[src/rtl/fir_fxp_pkg.sv]
// fir_fxp_pkg
// Purpose : shared fixed-point definitions for the FIR filter chain.
//           - default WI/WF widths of sample, coefficient and accumulator sum
//           - overflow-code constants carried alongside every sample
//           - round_half_up / saturate helpers operating on a 64-bit signed
//             carrier; callers size-cast the result to their own width.
// Ports   : none (package)
package fir_fxp_pkg;

    // Sample format (filter input and requantizer output)
    localparam int WI1 = 4;
    localparam int WF1 = 5;
    // Coefficient format
    localparam int WIC = 2;
    localparam int WFC = 5;
    // Growth of the accumulator integer part with the number of taps
    localparam int FILT_ORDER = 6;
    // Accumulator sum format
    localparam int WIS = WI1 + WIC + FILT_ORDER;
    localparam int WFS = WF1 + WFC;

    // Overflow code travelling with each sample
    localparam logic [1:0] OVF_NONE = 2'b00;
    localparam logic [1:0] OVF_ONE  = 2'b10;
    localparam logic [1:0] OVF_BOTH = 2'b11;

    typedef logic signed [63:0] fxp_wide_t;

    // Drop 'shift' fraction bits, rounding ties toward +inf.
    // Adding half an LSB then shifting arithmetically gives floor(x/2^s + 1/2).
    function automatic fxp_wide_t round_half_up(input fxp_wide_t x, input int shift);
        fxp_wide_t half;
        half = 64'sd1 <<< (shift - 1);
        return (x + half) >>> shift;
    endfunction

    // Clamp x into the signed range of a 'width'-bit two's complement value.
    function automatic fxp_wide_t saturate(input fxp_wide_t x, input int width);
        fxp_wide_t max_v;
        fxp_wide_t min_v;
        max_v = (64'sd1 <<< (width - 1)) - 64'sd1;
        min_v = -(64'sd1 <<< (width - 1));
        if (x > max_v) begin
            return max_v;
        end else if (x < min_v) begin
            return min_v;
        end
        return x;
    endfunction

endpackage

[src/rtl/fir_output_requantizer_if.sv]
// fir_output_requantizer_if
// Purpose : bundles the input (filter sum) and output (requantized sample)
//           valid/ready streams of the requantizer.
// Params  : DIW data width of the incoming sum, DOW width of the output sample
// Signals : in_valid/in_ready/in_data/in_ovf   - upstream stream
//           out_valid/out_ready/out_data/out_ovf/out_sat - downstream stream
// Modports: slave  - the requantizer (consumes in_*, produces out_*)
//           master - the environment around it
interface fir_output_requantizer_if
    import fir_fxp_pkg::*;
#(
    parameter int DIW = WIS + WFS,
    parameter int DOW = WI1 + WF1
);
    logic           in_valid;
    logic           in_ready;
    logic [DIW-1:0] in_data;
    logic [1:0]     in_ovf;
    logic           out_valid;
    logic           out_ready;
    logic [DOW-1:0] out_data;
    logic [1:0]     out_ovf;
    logic           out_sat;

    modport slave (
        input  in_valid, in_data, in_ovf, out_ready,
        output in_ready, out_valid, out_data, out_ovf, out_sat
    );

    modport master (
        output in_valid, in_data, in_ovf, out_ready,
        input  in_ready, out_valid, out_data, out_ovf, out_sat
    );
endinterface

[src/rtl/fir_out_fifo.sv]
// fir_out_fifo
// Purpose : small synchronous FIFO with a combinational head. The head reads
//           as zero while empty so downstream sees clean data after reset.
// Params  : WIDTH entry width, DEPTH entries (power of 2, >= 2)
// Ports   : clk, srst      clock, synchronous active-high reset
//           push/push_data write an entry (ignored when full unless popping)
//           pop            remove the head (ignored when empty)
//           head           current oldest entry
//           count          number of stored entries, 0..DEPTH
module fir_out_fifo #(
    parameter int WIDTH = 12,
    parameter int DEPTH = 4
) (
    input  logic                     clk,
    input  logic                     srst,
    input  logic                     push,
    input  logic [WIDTH-1:0]         push_data,
    input  logic                     pop,
    output logic [WIDTH-1:0]         head,
    output logic [$clog2(DEPTH):0]   count
);
    localparam int AW = $clog2(DEPTH);
    localparam logic [AW:0] FULL = (AW + 1)'(DEPTH);

    // Depth is tiny, so the array maps to LUT RAM with an asynchronous read
    // which lets the head be presented the cycle after it is written.
    logic [WIDTH-1:0] mem [DEPTH];
    logic [AW-1:0]    wr_ptr_reg;
    logic [AW-1:0]    rd_ptr_reg;
    logic [AW:0]      count_reg;
    logic             do_push;
    logic             do_pop;

    // A push into a full FIFO is allowed only alongside a pop: the slot being
    // freed is the one written, and the count stays at DEPTH.
    assign do_pop  = pop && (count_reg != '0);
    assign do_push = push && ((count_reg != FULL) || do_pop);

    always_ff @(posedge clk) begin
        if (do_push) begin
            mem[wr_ptr_reg] <= push_data;
        end
    end

    // Power-of-2 depth: pointers wrap by natural overflow.
    always_ff @(posedge clk) begin
        if (srst) begin
            wr_ptr_reg <= '0;
            rd_ptr_reg <= '0;
            count_reg  <= '0;
        end else begin
            if (do_push) begin
                wr_ptr_reg <= wr_ptr_reg + 1'b1;
            end
            if (do_pop) begin
                rd_ptr_reg <= rd_ptr_reg + 1'b1;
            end
            case ({do_push, do_pop})
                2'b10:   count_reg <= count_reg + 1'b1;
                2'b01:   count_reg <= count_reg - 1'b1;
                default: count_reg <= count_reg;
            endcase
        end
    end

    assign head  = (count_reg != '0) ? mem[rd_ptr_reg] : '0;
    assign count = count_reg;

endmodule

[src/rtl/fir_output_requantizer.sv]
// fir_output_requantizer
// Purpose : rounds (half-up) and saturates the wide FIR sum WII.WFI down to
//           the sample format WIQ.WFQ, then buffers the result in a FIFO
//           behind a valid/ready handshake. The filter overflow code and a
//           local saturation flag travel with each sample.
// Params  : WII, WFI   integer/fraction bits of the input sum
//           WIQ, WFQ   integer/fraction bits of the output sample
//           FIFO_DEPTH output buffer entries (power of 2, >= 2)
// Ports   : CLK        clock, all logic on posedge
//           RESET      synchronous active-high reset, discards everything in flight
//           io         slave side of fir_output_requantizer_if (in_* / out_* streams)
//           sat_count  16-bit saturating count of clipped samples pushed into
//                      the FIFO; present only when REQUANT_SAT_CNT_EN is defined
// Build   : define REQUANT_SAT_CNT_EN to add the sat_count port and counter.
module fir_output_requantizer
    import fir_fxp_pkg::*;
#(
    parameter int WII        = WIS,
    parameter int WFI        = WFS,
    parameter int WIQ        = WI1,
    parameter int WFQ        = WF1,
    parameter int FIFO_DEPTH = 4
) (
    input  logic                      CLK,
    input  logic                      RESET,
    fir_output_requantizer_if.slave   io
`ifdef REQUANT_SAT_CNT_EN
    ,
    output logic [15:0]               sat_count
`endif
);
    localparam int WI    = WII + WFI;
    localparam int WO    = WIQ + WFQ;
    localparam int SHIFT = WFI - WFQ;
    // One extra bit absorbs the rounding carry before the shift.
    localparam int W1    = WI + 1 - SHIFT;
    localparam int FW    = WO + 3;
    localparam int CW    = $clog2(FIFO_DEPTH) + 1;

    logic          accept;
    logic          v1_reg;
    logic [W1-1:0] s1_data_reg;
    logic [1:0]    s1_ovf_reg;
    logic          v2_reg;
    logic [WO-1:0] s2_data_reg;
    logic [1:0]    s2_ovf_reg;
    logic          s2_sat_reg;
    fxp_wide_t     s1_wide;
    fxp_wide_t     s2_wide;
    logic [FW-1:0] fifo_head;
    logic [CW-1:0] fifo_count;
    logic [CW:0]   credit_used;

    assign accept = io.in_valid && io.in_ready;

    // Stage 1: round half-up, dropping SHIFT fraction bits.
    always_ff @(posedge CLK) begin
        if (RESET) begin
            v1_reg      <= 1'b0;
            s1_data_reg <= '0;
            s1_ovf_reg  <= OVF_NONE;
        end else begin
            v1_reg <= accept;
            if (accept) begin
                s1_data_reg <= W1'(round_half_up(fxp_wide_t'(signed'(io.in_data)), SHIFT));
                s1_ovf_reg  <= io.in_ovf;
            end
        end
    end

    // Stage 2: clamp to the output range; any change means the sample clipped.
    always_comb begin
        s1_wide = fxp_wide_t'(signed'(s1_data_reg));
        s2_wide = saturate(s1_wide, WO);
    end

    always_ff @(posedge CLK) begin
        if (RESET) begin
            v2_reg      <= 1'b0;
            s2_data_reg <= '0;
            s2_ovf_reg  <= OVF_NONE;
            s2_sat_reg  <= 1'b0;
        end else begin
            v2_reg <= v1_reg;
            if (v1_reg) begin
                s2_data_reg <= s2_wide[WO-1:0];
                s2_ovf_reg  <= s1_ovf_reg;
                s2_sat_reg  <= (s2_wide != s1_wide);
            end
        end
    end

    fir_out_fifo #(
        .WIDTH (FW),
        .DEPTH (FIFO_DEPTH)
    ) u_fifo (
        .clk       (CLK),
        .srst      (RESET),
        .push      (v2_reg),
        .push_data ({s2_data_reg, s2_ovf_reg, s2_sat_reg}),
        .pop       (io.out_valid && io.out_ready),
        .head      (fifo_head),
        .count     (fifo_count)
    );

    // Credit check: every sample already in the pipeline owns a FIFO slot, so
    // the pipeline never has to stall and nothing is ever dropped.
    assign credit_used = (CW + 1)'(fifo_count) + (CW + 1)'(v1_reg) + (CW + 1)'(v2_reg);
    assign io.in_ready = credit_used < (CW + 1)'(FIFO_DEPTH);

    assign io.out_valid = (fifo_count != '0);
    assign {io.out_data, io.out_ovf, io.out_sat} = fifo_head;

`ifdef REQUANT_SAT_CNT_EN
    logic [15:0] sat_count_reg;

    always_ff @(posedge CLK) begin
        if (RESET) begin
            sat_count_reg <= '0;
        end else if (v2_reg && s2_sat_reg && (sat_count_reg != 16'hFFFF)) begin
            sat_count_reg <= sat_count_reg + 16'd1;
        end
    end

    assign sat_count = sat_count_reg;
`endif

endmodule

[src/flat_wrapper.sv]
// flat-port wrapper written by rule: the top's interface ports become plain ports
module fir_output_requantizer_flat import fir_fxp_pkg::*;
#(
    parameter int WII        = WIS,
    parameter int WFI        = WFS,
    parameter int WIQ        = WI1,
    parameter int WFQ        = WF1,
    parameter int FIFO_DEPTH = 4
)
  (CLK, RESET, io_in_valid, io_in_data, io_in_ovf, io_out_ready, io_in_ready, io_out_valid, io_out_data, io_out_ovf, io_out_sat);
  fir_output_requantizer_if #(.DIW((WIS + WFS)), .DOW((WI1 + WF1))) io_i ();
  input  logic CLK;
  input  logic RESET;
  input wire logic [$bits(io_i.in_valid)-1:0] io_in_valid;
  input wire logic [$bits(io_i.in_data)-1:0] io_in_data;
  input wire logic [$bits(io_i.in_ovf)-1:0] io_in_ovf;
  input wire logic [$bits(io_i.out_ready)-1:0] io_out_ready;
  output wire logic [$bits(io_i.in_ready)-1:0] io_in_ready;
  output wire logic [$bits(io_i.out_valid)-1:0] io_out_valid;
  output wire logic [$bits(io_i.out_data)-1:0] io_out_data;
  output wire logic [$bits(io_i.out_ovf)-1:0] io_out_ovf;
  output wire logic [$bits(io_i.out_sat)-1:0] io_out_sat;
  assign io_i.in_valid = io_in_valid;
  assign io_i.in_data = io_in_data;
  assign io_i.in_ovf = io_in_ovf;
  assign io_i.out_ready = io_out_ready;
  assign io_in_ready = io_i.in_ready;
  assign io_out_valid = io_i.out_valid;
  assign io_out_data = io_i.out_data;
  assign io_out_ovf = io_i.out_ovf;
  assign io_out_sat = io_i.out_sat;
  fir_output_requantizer #(.WII(WII), .WFI(WFI), .WIQ(WIQ), .WFQ(WFQ), .FIFO_DEPTH(FIFO_DEPTH)) u_core (.CLK(CLK), .RESET(RESET), .io(io_i));
endmodule
[config.mk]
export PLATFORM = asap7
export DESIGN_NAME = fir_output_requantizer_flat
export DESIGN_NICKNAME = d
export VERILOG_FILES = /design/src/rtl/fir_fxp_pkg.sv /design/src/rtl/fir_output_requantizer_if.sv /design/src/rtl/fir_out_fifo.sv /design/src/rtl/fir_output_requantizer.sv /design/src/flat_wrapper.sv
export SDC_FILE = /design/constraint.sdc
export NUM_CORES = 1
export LEC_CHECK = 0
export ABC_CLOCK_PERIOD_IN_PS = 423
export CAP_MARGIN = 20
export CELL_PAD_IN_SITES_DETAIL_PLACEMENT = 0
export CELL_PAD_IN_SITES_GLOBAL_PLACEMENT = 1
export CORE_AREA = 2.5 2.5 16.4 16.6
export CORNER = BC
export CTS_CLUSTER_SIZE = 28
export DETAILED_ROUTE_END_ITERATION = 16
export DIE_AREA = 0 0 18.9 19.1
export DONT_BUFFER_PORTS = 1
export MAX_ROUTING_LAYER = M5
export PLACE_DENSITY_LB_ADDON = 0.15
export SETUP_SLACK_MARGIN = 2.0
export SYNTH_ARGS = -nofsm -noshare
export SYNTH_HDL_FRONTEND = slang
export SYNTH_SLANG_ARGS = --single-unit
[constraint.sdc]
# times in ps, capacitances in fF
create_clock -name CLK -period 423 [get_ports CLK]
set_input_delay 126.9 -clock CLK [delete_from_list [all_inputs] [get_ports CLK]]
set_output_delay 126.9 -clock CLK [all_outputs]
set_load 1 [all_outputs]
# ---- Word-level counts from Yosys, hierarchy flattened
# Memory sizes are Yosys's and may differ from the RTL's. A register that Yosys moved wholly into a read port is not among the register bits.
# Index checks and enable logic that the tools add are counted.
# Widths: inputs -> output; s select.
dict set report op_classes {
  magnitude_cmp 3
  add_sub_neg 7
  reduce_logical 7
  eq_ne 4
  muxes 11
}
# operator count
set ops {}
lappend ops {{$mux 64} 3}
lappend ops {{$ne 64x18->1} 1}
lappend ops {{$add 22x6->23 const B} 1}
lappend ops {{$gt 18x9->1 const B} 1}
lappend ops {{$lt 18x9->1 const B} 1}
lappend ops {{$mux 12} 1}
lappend ops {{$pmux 3 s2} 1}
lappend ops {{$add 2x1->2 const B} 2}
lappend ops {{$add 3x1->4} 1}
lappend ops {{$add 4x1->4} 1}
lappend ops {{$logic_and 1x1->1} 4}
lappend ops {{$lt 4x3->1 const B} 1}
lappend ops {{$mux 1} 4}
lappend ops {{$mux 2} 2}
lappend ops {{$add 3x1->3 const B} 1}
lappend ops {{$ne 3x3->1 const B} 1}
lappend ops {{$reduce_bool 3->1} 1}
lappend ops {{$sub 3x1->3 const B} 1}
lappend ops {{$eq 2x1->1 const B} 1}
lappend ops {{$eq 2x2->1 const B} 1}
lappend ops {{$reduce_bool 2->1} 1}
lappend ops {{$logic_or 1x1->1} 1}
dict set report word_totals {
  word_cells 43
  output_inout_bits 14
  n_memories 1
  ff_bits 41
  mem_bits_rw 48
}
# name depth word_bits rd rd_clocked_by_memory_dff write_ports line_no
set memory_table {}
lappend memory_table {u_core.u_fifo.mem 4 12 1 1 1 fir_out_fifo.sv:27} ;# logic [WIDTH-1:0] mem [DEPTH];

# ---- Logic depth before layout (Yosys ltp)
# Gate-level depths: netlist (run 1).
dict set report depth {
  depth_word 7
  depth_mapped 7
  mapped_depth_nobuf 4
}

# ---- Hierarchy
# From an unflattened synthesis (run 1), not the netlist that was laid out.
dict set report hier_totals {
  hier_cells 517
  hier_area_um2 66.354
}
# module area_each_um2 seq_area_each_um2 n_inst cells_each
set by_module_without_submodules {}
lappend by_module_without_submodules {fir_out_fifo 41.436 16.621 1 339}
lappend by_module_without_submodules {fir_output_requantizer 24.917 9.914 1 178}

# ---- Worst setup path after synthesis (run 1)
# OpenSTA, ideal clock, no wires.
dict set report synth_timing {
  path_type {register to output}
  from {register (tool-made name)}
  to {output io_out_data[0]}
  slack_ps 164.6
  arrival_time_ps 131.5
  stages_incl_launch_ff 5
  n_path_buf 2
  path_cell_list {DFFHQNx1 > BUFx2 > BUFx2 > OA211x2 > OA21x2}
}
# element line_no
set synth_rtl {}
lappend synth_rtl {{end, declared} flat_wrapper.sv:20} ;# output wire logic [$bits(io_i.out_data)-1:0] io_out_data;

==> summary by stage, run 1 <==
Clock tree
The TritonCTS clock tree is done. The H-tree was split into 3 levels. The clock passes through at most 2 buffers. The number of post-CTS setup repair buffers is 0. The buffer cell driving the clock tree root is BUFx4_ASAP7_75t_R. Once the clock tree was built, the resizer swapped 0 gates to a different size. The number of clock buffers inserted by TritonCTS is 9. The number of hold-repair buffers added at the cts stage is 0. Clock-pin slew was measured on the worst setup and hold paths at 20 ps. The clock latency of the later-clocked register in the worst-skew pair is 48 ps. The clock sink total is slightly above 90.

Timing
The worst pin sits at a relative slew slack of between 50% and 60%. The count of final hold-check violations is 0. The worst-margin pin slew is approximately 140 ps. The final critical path time including I/O delays and setup is between 300 and 400 ps.

Setup total negative slack on the finished layout was measured at 0 ps. The final critical path takes up between 80% and 90% of the cycle. The timing-limited maximum frequency is 2880 MHz. The final count of negative-setup-slack endpoints is 0. The count of final max-slew check failures is 0.

The final clock skew is between 2 and 3 ps. Setup repair after global routing left no endpoint under its margin.

Logic synthesis
The dominant cell type by area after synthesis is DFFHQNx1_ASAP7_75t_R. Counting distinct cell types in the post-synthesis netlist gives 36. The number of synthesis warnings is 1. After synthesis, flip-flops and latches occupy between 30% and 40% of the total area. The area fraction of the dominant cell type after synthesis is between 30% and 40%. The proportion of register bits with asynchronous set or reset after synthesis is 0%. The net count after synthesis is just over 500. The cell area after synthesis is approximately 67 um^2. The most common cell in the synthesized netlist is DFFHQNx1_ASAP7_75t_R. The most instantiated flip-flop cell in the synthesis netlist is DFFHQNx1_ASAP7_75t_R. The flip-flop and latch count after synthesis is roughly 90. The synthesized area per cell is around 0.14 um^2. Ranked by total cell area, the synthesized netlist is headed by DFFHQNx1_ASAP7_75t_R 40%, OA211x2_ASAP7_75t_R 8.4%, NAND2x1_ASAP7_75t_R 8.0%, AOI21x1_ASAP7_75t_R 7.4%, OA21x2_ASAP7_75t_R 4.6%. After synthesis, the most frequently instantiated cells are 91 x DFFHQNx1_ASAP7_75t_R, 61 x NAND2x1_ASAP7_75t_R, 48 x OA211x2_ASAP7_75t_R. The cell count after synthesis is ~480.

Power and ir drop
The net switching power is around 180 uW. The clock network is responsible for ~27% of the overall power. The portion of total power attributed to sequential cells is about three fifths.

In this run the power density over the cells is around 10,000 nW/um^2. Internal power comes to 512 uW. The share of total power dissipated in combinational logic is between 10% and 20%. The design draws slightly below 700 uW.

The fraction of power spent switching nets is a little over a quarter. The maximum vdd drop is ~1900 uV. Summed over all cells, the static leakage comes to between 40 and 50 nW.

Run status
The flow ran to the end, and the final reports show no timing, DRC or antenna violations.

Placement
The HPWL reported at the end of detailed placement is about 850 um. The weighted congestion reported at the end of routability-driven placement is between 0.5 and 0.6. The cell count after placement is 551. The instance area at placement is 65.8 um^2. In this run the tool buffered the top-level ports with 0 buffer cells.

Finish
The layout-stage area growth over the synthesis result is 1.18%. 0 antenna diodes ended up in the layout. The layout net count is a little under 500. After filler insertion, the fill cell instance count of the layout stands at a little over 900. The count of cells in the finished layout, fillers not included, comes to roughly 570. The share of the core filled with cells is between 30 and 40%.

The register with the most flip-flops in the layout has 48 of them. Of the cells placed in the final design, the portion with a size suffix greater than 1 is a little under two fifths. After routing the design area is between 60 and 70 um^2.

Routing
The via count of the routed design is between 3,000 and 4,000. The number of DRC markers in iteration 0 is between 50 and 60. The sum of routed wire length over all layers is around 1200 um. After detailed routing, the number of vias per cell comes to around 6.7.

The number of iterations in the first detailed-routing pass is 3. For this block, wires on M2 add up to approximately 530 um. The detailed-routed wire length on M3 is roughly 560 um.

Detailed routing placed a total of just under 90 um of wire on M4. The number of nets with antenna violations after detailed routing is 0. In the routed design, unresolved DRC markers number 0. The routed wire length per instance is 2.13 um.

Worst setup path
The worst stage delay on the critical path is about 66 ps. The signal on the critical path passes through INVx1 -> OA211x2 -> OA21x2. Data arrives at the worst endpoint at between 200 and 250 ps. The worst reg2reg path startpoint is u_core.u_fifo.wr_ptr_reg[1]. The maximum net fanout on the critical path is 13. The worst setup path is captured at an output port. The required time of the worst setup path is ~300 ps. The worst setup path is launched from a flip-flop.

The largest individual stage delay along the critical path comes from the cell DFFHQNx1_ASAP7_75t_R. The critical path is of the flip-flop to output port type.

GRT
The global-route wire length before repair is about 1900 um. The number of global-route vias before repair is approximately 3,600. The overall global routing resource usage is 5.44%.

The final global-route overflow total is 0. The largest net degree at the start of global routing is 49.

Floorplan
The number of primary I/O pins is between 40 and 50. The row count is 51. The die width is between 15 and 20 um. The core outline area is ~190 um^2. The die covers around 360 um^2.

Once the floorplan was initialized, standard cells occupied a little over a third of the core. In this run the vertical extent of the chip is around 19 um.

Job
The number of max-cap violations is 0.

Worst hold path
The hold path startpoint is u_core.u_fifo.mem[2][10]. The worst hold path belongs to the class flip-flop to flip-flop.
## worst paths after layout
check	slack (ps)	to	cells after the start
setup / recovery	76	io_out_data[4]	3
hold reg to reg	37	u_core.u_fifo.mem[2][10]	1
hold / removal	37	u_core.u_fifo.mem[2][10]	1
setup reg to reg	190	u_core.u_fifo.mem[3][5]	4
## power by group through the flow
stage	registers (mW)	clock network [mW]	logic, mW
floorplan	0.418	0	0.0988
global placement	0.423	0	0.0964
detailed placement	0.424	0	0.0973
CTS	0.411	0.190	0.0974
global route	0.413	0.198	0.103
finish	0.411	0.185	0.0963
## cell type report
type / count / area (um^2) / area share, %
flip-flops and latches: 91 / 26.5 / 39.4
clock inverters: 1 / 0.0729 / 0.108
inverters: 39 / 1.76 / 2.62
multi-input cells: 317 / 34.4 / 51.0
clock buffers: 15 / 1.49 / 2.21
well taps: 102 / 2.97 / 4.41
repair buffers: 2 / 0.175 / 0.260
## routing by layer
layer | part of all wire (%) | global-route usage, % | vias to the layer above
M1 | - | - | 1610
M2 | 44 | 9.26 | 2087
M3 | 46 | 7.81 | 105
M4 | 7.2 | 1.75 | 21
M5 | 2.7 | 1.60 | 0
M6 | 0 | - | 0
M7 | 0 | - | -
## cell families (layout without fill, tap and decap cells)
family          count (synthesis)  after routing  synth area share, %
buf+inv                        73             57                 8.54
compound gates                139            139                 24.7
simple gates                  159            159                 22.4
xor+xnor                       18             18                 4.33
flops                          91             91                 39.8
fa+ha+maj                       1              1                0.197
## through the flow
step / hold slack [ps] / setup WS (ps)
after floorplan: 35.2 / 165
after global placement: 35.9 / 124
after detailed placement: 36.3 / 123
after CTS: 36.5 / 67.2
after global routing: 37.3 / 58.2
final: 36.5 / 75.7
## worst max-delay path: cells and delay by family, from the launching register on
kind	cells	cell delay, ps
AOI/OAI and AO/OA	2	62
buffers and inverters	1	40
DFF	1	66
## cell usage in the layout (no fill, tap or decap), drive strengths merged
| cell | netlist | layout |
|---|---|---|
| AO31 | 1 | 1 |
| AOI221 | 1 | 1 |
| NAND3 | 1 | 1 |
| MAJ | 1 | 1 |
| AOI21 | 42 | 42 |
| XNOR2 | 5 | 5 |
| NOR2 | 4 | 4 |
| OR3 | 5 | 5 |
| XOR2 | 13 | 13 |
| AND2 | 30 | 30 |
| OR2 | 2 | 2 |
| DFFHQN | 91 | 91 |
| NAND2 | 64 | 64 |
| OA31 | 2 | 2 |
| AOI22 | 1 | 1 |
| NOR3 | 2 | 2 |
| AND3 | 38 | 38 |
| AO21 | 1 | 1 |
| OA21 | 30 | 30 |
| OAI21 | 4 | 4 |
| INV | 39 | 40 |
| AOI211 | 1 | 1 |
| BUF | 34 | 17 |
| AND5 | 4 | 4 |
| OR4 | 2 | 2 |
| OA211 | 48 | 48 |
| OAI22 | 8 | 8 |
| AND4 | 7 | 7 |
Power figures use the tool's default switching activity.
==> inputs of run 2 (changes only) <==
--- a/config.mk
+++ b/config.mk
@@ -5,15 +5,16 @@
 export SDC_FILE = /design/constraint.sdc
 export NUM_CORES = 1
 export LEC_CHECK = 0
-export ABC_CLOCK_PERIOD_IN_PS = 423
+export ABC_AREA = 1
+export ABC_CLOCK_PERIOD_IN_PS = 290
 export CAP_MARGIN = 20
 export CELL_PAD_IN_SITES_DETAIL_PLACEMENT = 0
 export CELL_PAD_IN_SITES_GLOBAL_PLACEMENT = 1
-export CORE_AREA = 2.5 2.5 16.4 16.6
+export CORE_AREA = 2.5 2.5 16.2 16.4
 export CORNER = BC
 export CTS_CLUSTER_SIZE = 28
 export DETAILED_ROUTE_END_ITERATION = 16
-export DIE_AREA = 0 0 18.9 19.1
+export DIE_AREA = 0 0 18.7 18.9
 export DONT_BUFFER_PORTS = 1
 export MAX_ROUTING_LAYER = M5
 export PLACE_DENSITY_LB_ADDON = 0.15
==> constraint.sdc (replaced) <==
# times in ps, capacitances in fF
create_clock -name CLK -period 290 [get_ports CLK]
set_input_delay 87 -clock CLK [delete_from_list [all_inputs] [get_ports CLK]]
set_output_delay 87 -clock CLK [all_outputs]
set_load 1 [all_outputs]
==> run 2 against run 1 <==
Sequential share of layout area is 0.051 points higher. Highest routed layer unchanged. Routed wire length is 3.0% lower. Count of clock-buffer cells in the layout increased by 1. Largest power group unchanged. Cell area shrank 0.13%. Synthesized cell count is 4.8% higher.
==> summary by stage, run 2 <==
Clock tree
The number of hold-repair buffers added at the cts stage is 0. The number of gates resized after CTS was 0. The H-tree was split into 3 levels. The buffer cell driving the clock tree root is BUFx4_ASAP7_75t_R. The clock latency of the later-clocked register in the worst-skew pair is 49 ps. The TritonCTS clock tree is done. The clock-pin slew on the worst setup and hold paths is 19 ps. Counting every sink on the clock net gives slightly above 90. The number of clock buffers inserted by TritonCTS is 9. The maximum number of buffers from clock root to sink is 2. Buffers added to address setup during post-CTS repair amount to 0.

Timing
The worst-margin pin slew is 95.8 ps. The routed design could run at a clock period as short as roughly 280 ps. The count of final max-slew check failures came to 0. Across all setup checks in the final design, the least slack found is about 15 ps. The count of final hold-check violations is 0.

The share of the cycle needed by the critical path after routing is between 90% and 100%. Adding up every negative setup slack in the final design gives 0 ps. The worst slack on hold paths is between 30 and 40 ps. The worst max-slew margin expressed relative to the limit is about 70%.

The final clock skew is 3.26 ps. Setup repair after global routing left no endpoint under its margin. The timing-limited maximum frequency is approximately 3600 MHz. Setup violations remaining at the end of the flow were counted as 0.

Logic synthesis
Counting flops with an async set or reset pin after synthesis yields a share of 0%. The most instantiated flip-flop cell in the synthesis netlist is DFFHQNx1_ASAP7_75t_R. The portion of the post-synthesis area used by sequential elements is 41.2%.

The synthesized area per cell is 0.128 um^2. By count the netlist is led by 114 x AO21x1_ASAP7_75t_R, 91 x DFFHQNx1_ASAP7_75t_R, 62 x NOR2x1_ASAP7_75t_R. The cell area after synthesis is roughly 64 um^2. Sorting the synthesized cells by area gives the leading types as DFFHQNx1_ASAP7_75t_R 41%, AO21x1_ASAP7_75t_R 15%, AOI21x1_ASAP7_75t_R 8.9%, NOR2x1_ASAP7_75t_R 8.4%, NAND2x1_ASAP7_75t_R 3.9%. Synthesis inferred 91 register bits. The dominant cell type by area after synthesis is DFFHQNx1_ASAP7_75t_R. The cell count after synthesis is 504.

For this run, the number of Yosys warnings is 1. The area fraction of the dominant cell type after synthesis is between 40% and 50%. Synthesis produced a netlist with a net count of 532. The number of distinct library cell variants in the gate-level netlist after synthesis is 26. The most common cell in the synthesized netlist is AO21x1_ASAP7_75t_R.

Routing
The number of iterations in the first detailed-routing pass is 4. The number of DRC markers in iteration 0 is between 90 and 100. In the final routing, the length of wire on M2 measures roughly 500 um. After detailed routing, the number of remaining DRC violations is 0. The number of nets with antenna violations after detailed routing is 0.

The via count of the routed design is around 3,900. Using the TritonRoute via totals, the vias-per-cell ratio works out to 6.49. The routed wire length per instance is 1.95 um. After detailed routing, the total wire length is between 1000 and 1500 um. Wire segments on M3 add up to approximately 530 um in the final route.

After detailed routing, the M4 layer carries between 100 and 150 um of wire.

Finish
After routing the design area is slightly below 70 um^2. The number of flip-flops in the largest register is 48. In the layout the commonest cells are 114 x AO21x1_ASAP7_75t_R, 91 x DFFHQNx1_ASAP7_75t_R, 62 x NOR2x1_ASAP7_75t_R. Compared with the post-synthesis result, the final layout area differs by 4.58%.

The layout net count is around 520. The fraction of final layout cells sized beyond drive strength 1 is 13.0%. The count of inserted antenna diode cells is 0. The commonest non-fill, non-tap cell in the layout is AO21x1_ASAP7_75t_R.

Floorplan
Once the floorplan was initialized, standard cells occupied a little over a third of the core. 42 I/O pins were placed. The row count is 50.

The die outline area is between 300 and 400 um^2. Measured along the x axis, the die boundary spans approximately 19 um. The core outline area is approximately 180 um^2.

In this run the vertical extent of the chip is 18.9 um.

Worst setup path
The critical path in this run is classified as flip-flop to output port. The worst setup path is captured at an output port. STA classifies the critical path startpoint as a flip-flop. Data on the critical path is required at its endpoint by 203 ps. The family of cells with the greatest summed delay on the critical path is flip-flops. For this run, the slowest stage of the critical path takes approximately 54 ps. For the worst setup path, the data arrival time is 188 ps. The cell with the largest stage delay on the worst path is DFFHQNx1_ASAP7_75t_R. Traced cell by cell, the critical path runs through NAND3x1 -> INVx1 -> BUFx3 -> AOI21x1. The maximum net fanout on the critical path is 12. The count of buffering cells on the critical path with inverters included is 2.

Run status
The flow ran to the end, and the final reports show no timing, DRC or antenna violations.

Job
The number of max-cap violations is 0.

Placement
Prior to clock tree synthesis, the placed netlist has a worst setup slack of 64.5 ps. The HPWL reported at the end of detailed placement is ~830 um. Buffers placed on the I/O ports in this run total 0. At the end of routability-driven placement, the weighted congestion stood at 0.541. In this run the cell area measured after placement is roughly 66 um^2.

Worst hold path
The type of the tightest min-delay check is input port to flip-flop.

GRT
The first global-routing pass estimated around 1900 um of wire. For this run the aggregate overflow at the end of global routing stands at 0. In the global route stage, overall resource usage came out at ~5.4%. The number of global-route vias before repair is around 3,700. Entering global routing, the biggest net connects 35 pins.

Power and ir drop
Summed over all cells, the static leakage comes to ~39 nW. Power spread over the standard cell area amounts to roughly 24,000 nW/um^2. The maximum vdd drop is between 4000 and 5000 uV.
## run 2: changes by cell type after synthesis, moves of 13 or more
cell                 before  now
AND2x2_ASAP7_75t_R       30    9
NOR2x1_ASAP7_75t_R        4   62
OA211x2_ASAP7_75t_R      48    1
AND3x2_ASAP7_75t_R       17    0
NAND2x1_ASAP7_75t_R      61   29
OA21x2_ASAP7_75t_R       30    8
OAI21x1_ASAP7_75t_R       4   17
AO21x1_ASAP7_75t_R        1  114
## run 2: layout make-up
cell class,instances,area (um^2)
fill,897,117
multi-input combinational,339,33.2
sequential,91,26.5
tap,100,2.92
inverter,46,2.08
clock buffer,16,1.76
timing repair buffer,9,0.846
## run 2: per-layer routing
layer | part of all wire, % | track usage (%) | vias up
M7 | 0 | - | -
M6 | 0 | - | 0
M5 | 2.6 | 1.58 | 0
M4 | 9.9 | 2.05 | 22
M3 | 45 | 7.71 | 128
M2 | 42 | 8.90 | 2099
M1 | - | - | 1652
## run 2: stage by stage
step | utilization (%) | instances | total power [mW]
detailed placement | 35.5 | 585 | 1.34
global route | 36.5 | 601 | 1.67
CTS | 36.5 | 601 | 1.62
global placement | 35.5 | 585 | 1.34
floorplan | - | 504 | 1.29
finish | 36.5 | 601 | 1.60
## run 2: final timing paths
kind,startpoint,endpoint,slack (ps),cells after the start
worst min-delay path,io_in_data[19],u_core.s1_data_reg[14],36,2
worst min register to register,u_core.s1_data_reg[4],u_core.s1_data_reg[4],37,1
worst max-delay path,u_core.u_fifo.count[0],io_out_data[6],15,4
worst max register to register,u_core.v1_reg,u_core.s1_data_reg[3],72,7
## run 2: power by group
| group | switching (mW) | internal, mW |
|---|---|---|
| combinational | 0.308 | 0.261 |
| sequential | 0.0837 | 0.657 |
| clock | 0.154 | 0.139 |
| total | 0.546 | 1.06 |
## run 2: kinds of logic (layout without fill, tap and decap cells)
kind of cell | count (synthesis) | count (layout) | synth area share [%]
XOR/XNOR | 15 | 15 | 3.74
AND/OR/NAND/NOR | 134 | 134 | 18.6
flip-flops | 91 | 91 | 41.2
AO/OA/AOI/OAI | 190 | 190 | 29.1
buffers and inverters | 74 | 71 | 7.25
==> inputs of run 3 (changes only) <==
==> constraint.sdc (replaced) <==
# times in ps, capacitances in fF
create_clock -name CLK -period 290 [get_ports CLK]
set_input_delay 87 -clock CLK [delete_from_list [all_inputs] [get_ports CLK]]
set_output_delay 87 -clock CLK [all_outputs]
set_load 5 [all_outputs]
==> run 3 against run 2 <==
Hold slack improved by 0.17 ps. Largest power group unchanged. Flip-flop and latch count did not move. Via count fell by 0.82%. Register-to-register slack got worse by 19 ps. Clock power fell by 7.8%. Clock skew fell by 0.65 ps.
==> summary by stage, run 3 (synthesis results as in run 2) <==
Routing
The via count normalized by instance count is around 6.4. The via count of the routed design is approximately 3,900. After detailed routing, the number of remaining DRC violations is 0. The sum of routed wire length over all layers is about 1200 um. The routed wire length per instance is between 1.5 and 2 um.

The detail route stage leaves a number of antenna-violating nets equal to 0. The number of DRC markers in iteration 0 is ~90. The first detailed-routing pass ran for 2 iterations.

Placement
The congestion estimate from routability-driven global placement came to 0.540. During placement, the flow inserted port buffers numbering 0. Detailed placement ended at an HPWL of 836 um.

The cell count after placement is slightly below 600.

Floorplan
The die width is 18.7 um. The core outline area is 184 um^2. The die boundary height is between 15 and 20 um. The floorplan step defined a die boundary enclosing roughly 350 um^2. Once the floorplan was initialized, standard cells occupied between 30% and 40% of the core. The row count is 50. The number of primary I/O pins is 42.

Worst hold path
The hold path startpoint is io_in_data[19]. In this run the worst hold path is classified as input port to flip-flop.

Worst setup path
The cell with the largest stage delay on the worst path is DFFHQNx1_ASAP7_75t_R. The worst setup path is launched from a flip-flop. The worst stage delay on the critical path is 43 ps. The worst setup path is of the flip-flop to output port kind. The startpoint identified for the worst register-to-register timing path is u_core.v1_reg. The family of cells with the greatest summed delay on the critical path is compound AO/OA/AOI/OAI gates.

The library cell appearing most often on the critical path is AO21x1_ASAP7_75t_R. The worst setup path is captured at an output port. The required time of the worst setup path is slightly above 200 ps.

The count of buffering cells on the critical path with inverters included is 2. The arrival time at the worst endpoint is around 190 ps. Walking the worst path, the cells encountered are INVx2 -> BUFx6f -> AO21x1 -> AO21x1 -> AOI21x1. The maximum net fanout on the critical path is 19.

Job
Max-cap violations in this run came to 0.

GRT
The number of global-route vias before repair is approximately 3,600. Global routing used approximately 5.3% of the available tracks across all layers. The total overflow left after global routing is 0. The global-route wire length before repair is approximately 1800 um. Entering global routing, the biggest net connects 35 pins.

Run status
The run finished with clean final reports.

Clock tree
The clock sink total is 91. The TritonCTS clock tree is done. Counting the buffers created by CTS gives 9. The clock-pin slew on the worst setup and hold paths is roughly 19 ps.

The later pin in the worst-skew pair is clocked with a latency of ~48 ps. The maximum number of buffers from clock root to sink is 2. The buffer cell driving the clock tree root is BUFx4_ASAP7_75t_R. The number of H-tree branching levels is 3.

Timing
The worst max-slew margin expressed relative to the limit is 70.7%. Timing would allow up to 3610 MHz. Setup repair after global routing left no endpoint under its margin. Across the routed clock network, the largest skew measured is ~2.6 ps.

The share of the cycle needed by the critical path after routing is between 90% and 100%. At the pin with the least slew margin, the transition time is 93.8 ps. The smallest clock period supported by the final layout is computed as roughly 280 ps. Setup total negative slack on the finished layout was measured at 0 ps.

The count of final hold-check violations is 0. The count of final max-slew check failures was 0. Setup violations remaining at the end of the flow were counted as 0.

Power and ir drop
The power density over the cells is about 24,000 nW/um^2. The design draws approximately 1.7 mW. Summed over all cells, the static leakage comes to 39.0 nW. Across the VDD grid, the largest voltage drop is 5140 uV.

Finish
The library cells used most frequently in the layout, excluding fill and tap cells, are 114 x AO21x1_ASAP7_75t_R, 89 x DFFHQNx1_ASAP7_75t_R, 62 x NOR2x1_ASAP7_75t_R. Fill cells in the final layout number just over 900. The layout net count is between 500 and 600. The count of placed standard cells in the final layout, fillers left out is 605. The share of the core filled with cells is 36.6%. In the final layout, the share of cells above drive strength 1 is about 14%.

The number of flip-flops in the largest register is 48. The layout-stage area growth over the synthesis result is 4.96%. The commonest non-fill, non-tap cell in the layout is AO21x1_ASAP7_75t_R. The count of inserted antenna diode cells is 0.
## run 3: cell count changes in the layout (fill, tap and decap cells not counted)
cell                  change
INVx1_ASAP7_75t_R         -1
BUFx4f_ASAP7_75t_R        -1
INVx2_ASAP7_75t_R         +1
BUFx3_ASAP7_75t_R         +3
DFFHQNx1_ASAP7_75t_R      -2
BUFx12_ASAP7_75t_R        -1
DFFHQNx2_ASAP7_75t_R      +2
INVx3_ASAP7_75t_R         +1
BUFx6f_ASAP7_75t_R        +1
BUFx2_ASAP7_75t_R         +1
## run 3: path summary, 6_finish.rpt
path | depth (start not counted) | to | slack, ps
max | 5 | io_out_data[1] | 13
max reg2reg | 7 | u_core.s1_data_reg[2] | 53
min reg2reg | 1 | u_core.s1_data_reg[4] | 36
min | 2 | u_core.s1_data_reg[14] | 36
## run 3: report_power, final
group | total [mW] | switching, mW | leakage [nW] | internal, mW
clock network | 0.270 | 0.156 | 1.13 | 0.114
registers | 0.740 | 0.0813 | 13.8 | 0.658
logic | 0.643 | 0.365 | 24.0 | 0.278
total | 1.65 | 0.602 | 39.0 | 1.05
## run 3: cell type report
type	count	area, um^2	share of cell area [%]
Multi-Input combinational cell	339	33.2	49.1
Inverter	46	2.10	3.11
Clock buffer	15	1.49	2.20
Timing Repair Buffer	13	1.25	1.86
Sequential cell	91	26.6	39.3
Clock inverter	1	0.0729	0.108
Tap cell	100	2.92	4.32
## run 3: timing repair
item | CTS | global route
hold buffers | 0 | 0
resized for setup | 1 | 2
setup buffers | 0 | 3
endpoints found under the setup margin | 8 | 12
## run 3: through the flow
step | setup slack, ps | hold WS [ps] | instance area [um^2]
floorplan | 39.0 | 34.5 | 64.4
global route | 2.53 | 31.8 | 67.5
finish | 12.9 | 35.8 | 67.5
global placement | 50.7 | 36.2 | 65.7
detailed placement | 49.3 | 36.3 | 65.7
CTS | 3.13 | 33.3 | 67.3
## run 3: metal layers
layer	wire length, um	up-vias	global-route usage [%]
M5	32	0	1.55
M1	-	1660	-
M7	0	-	-
M6	0	0	-
M2	509	2084	9.08
M3	534	101	7.60
M4	98	24	1.87
## run 3: worst reg2reg max path, stage delays in order (launching register included)
cell	delay (ps)
DFFHQNx1_ASAP7_75t_R	58
INVx3_ASAP7_75t_R	22
AO21x1_ASAP7_75t_R	23
AOI21x1_ASAP7_75t_R	26
NAND2x2_ASAP7_75t_R	30
INVx3_ASAP7_75t_R	38
NAND2x1_ASAP7_75t_R	17
OAI22x1_ASAP7_75t_R	10
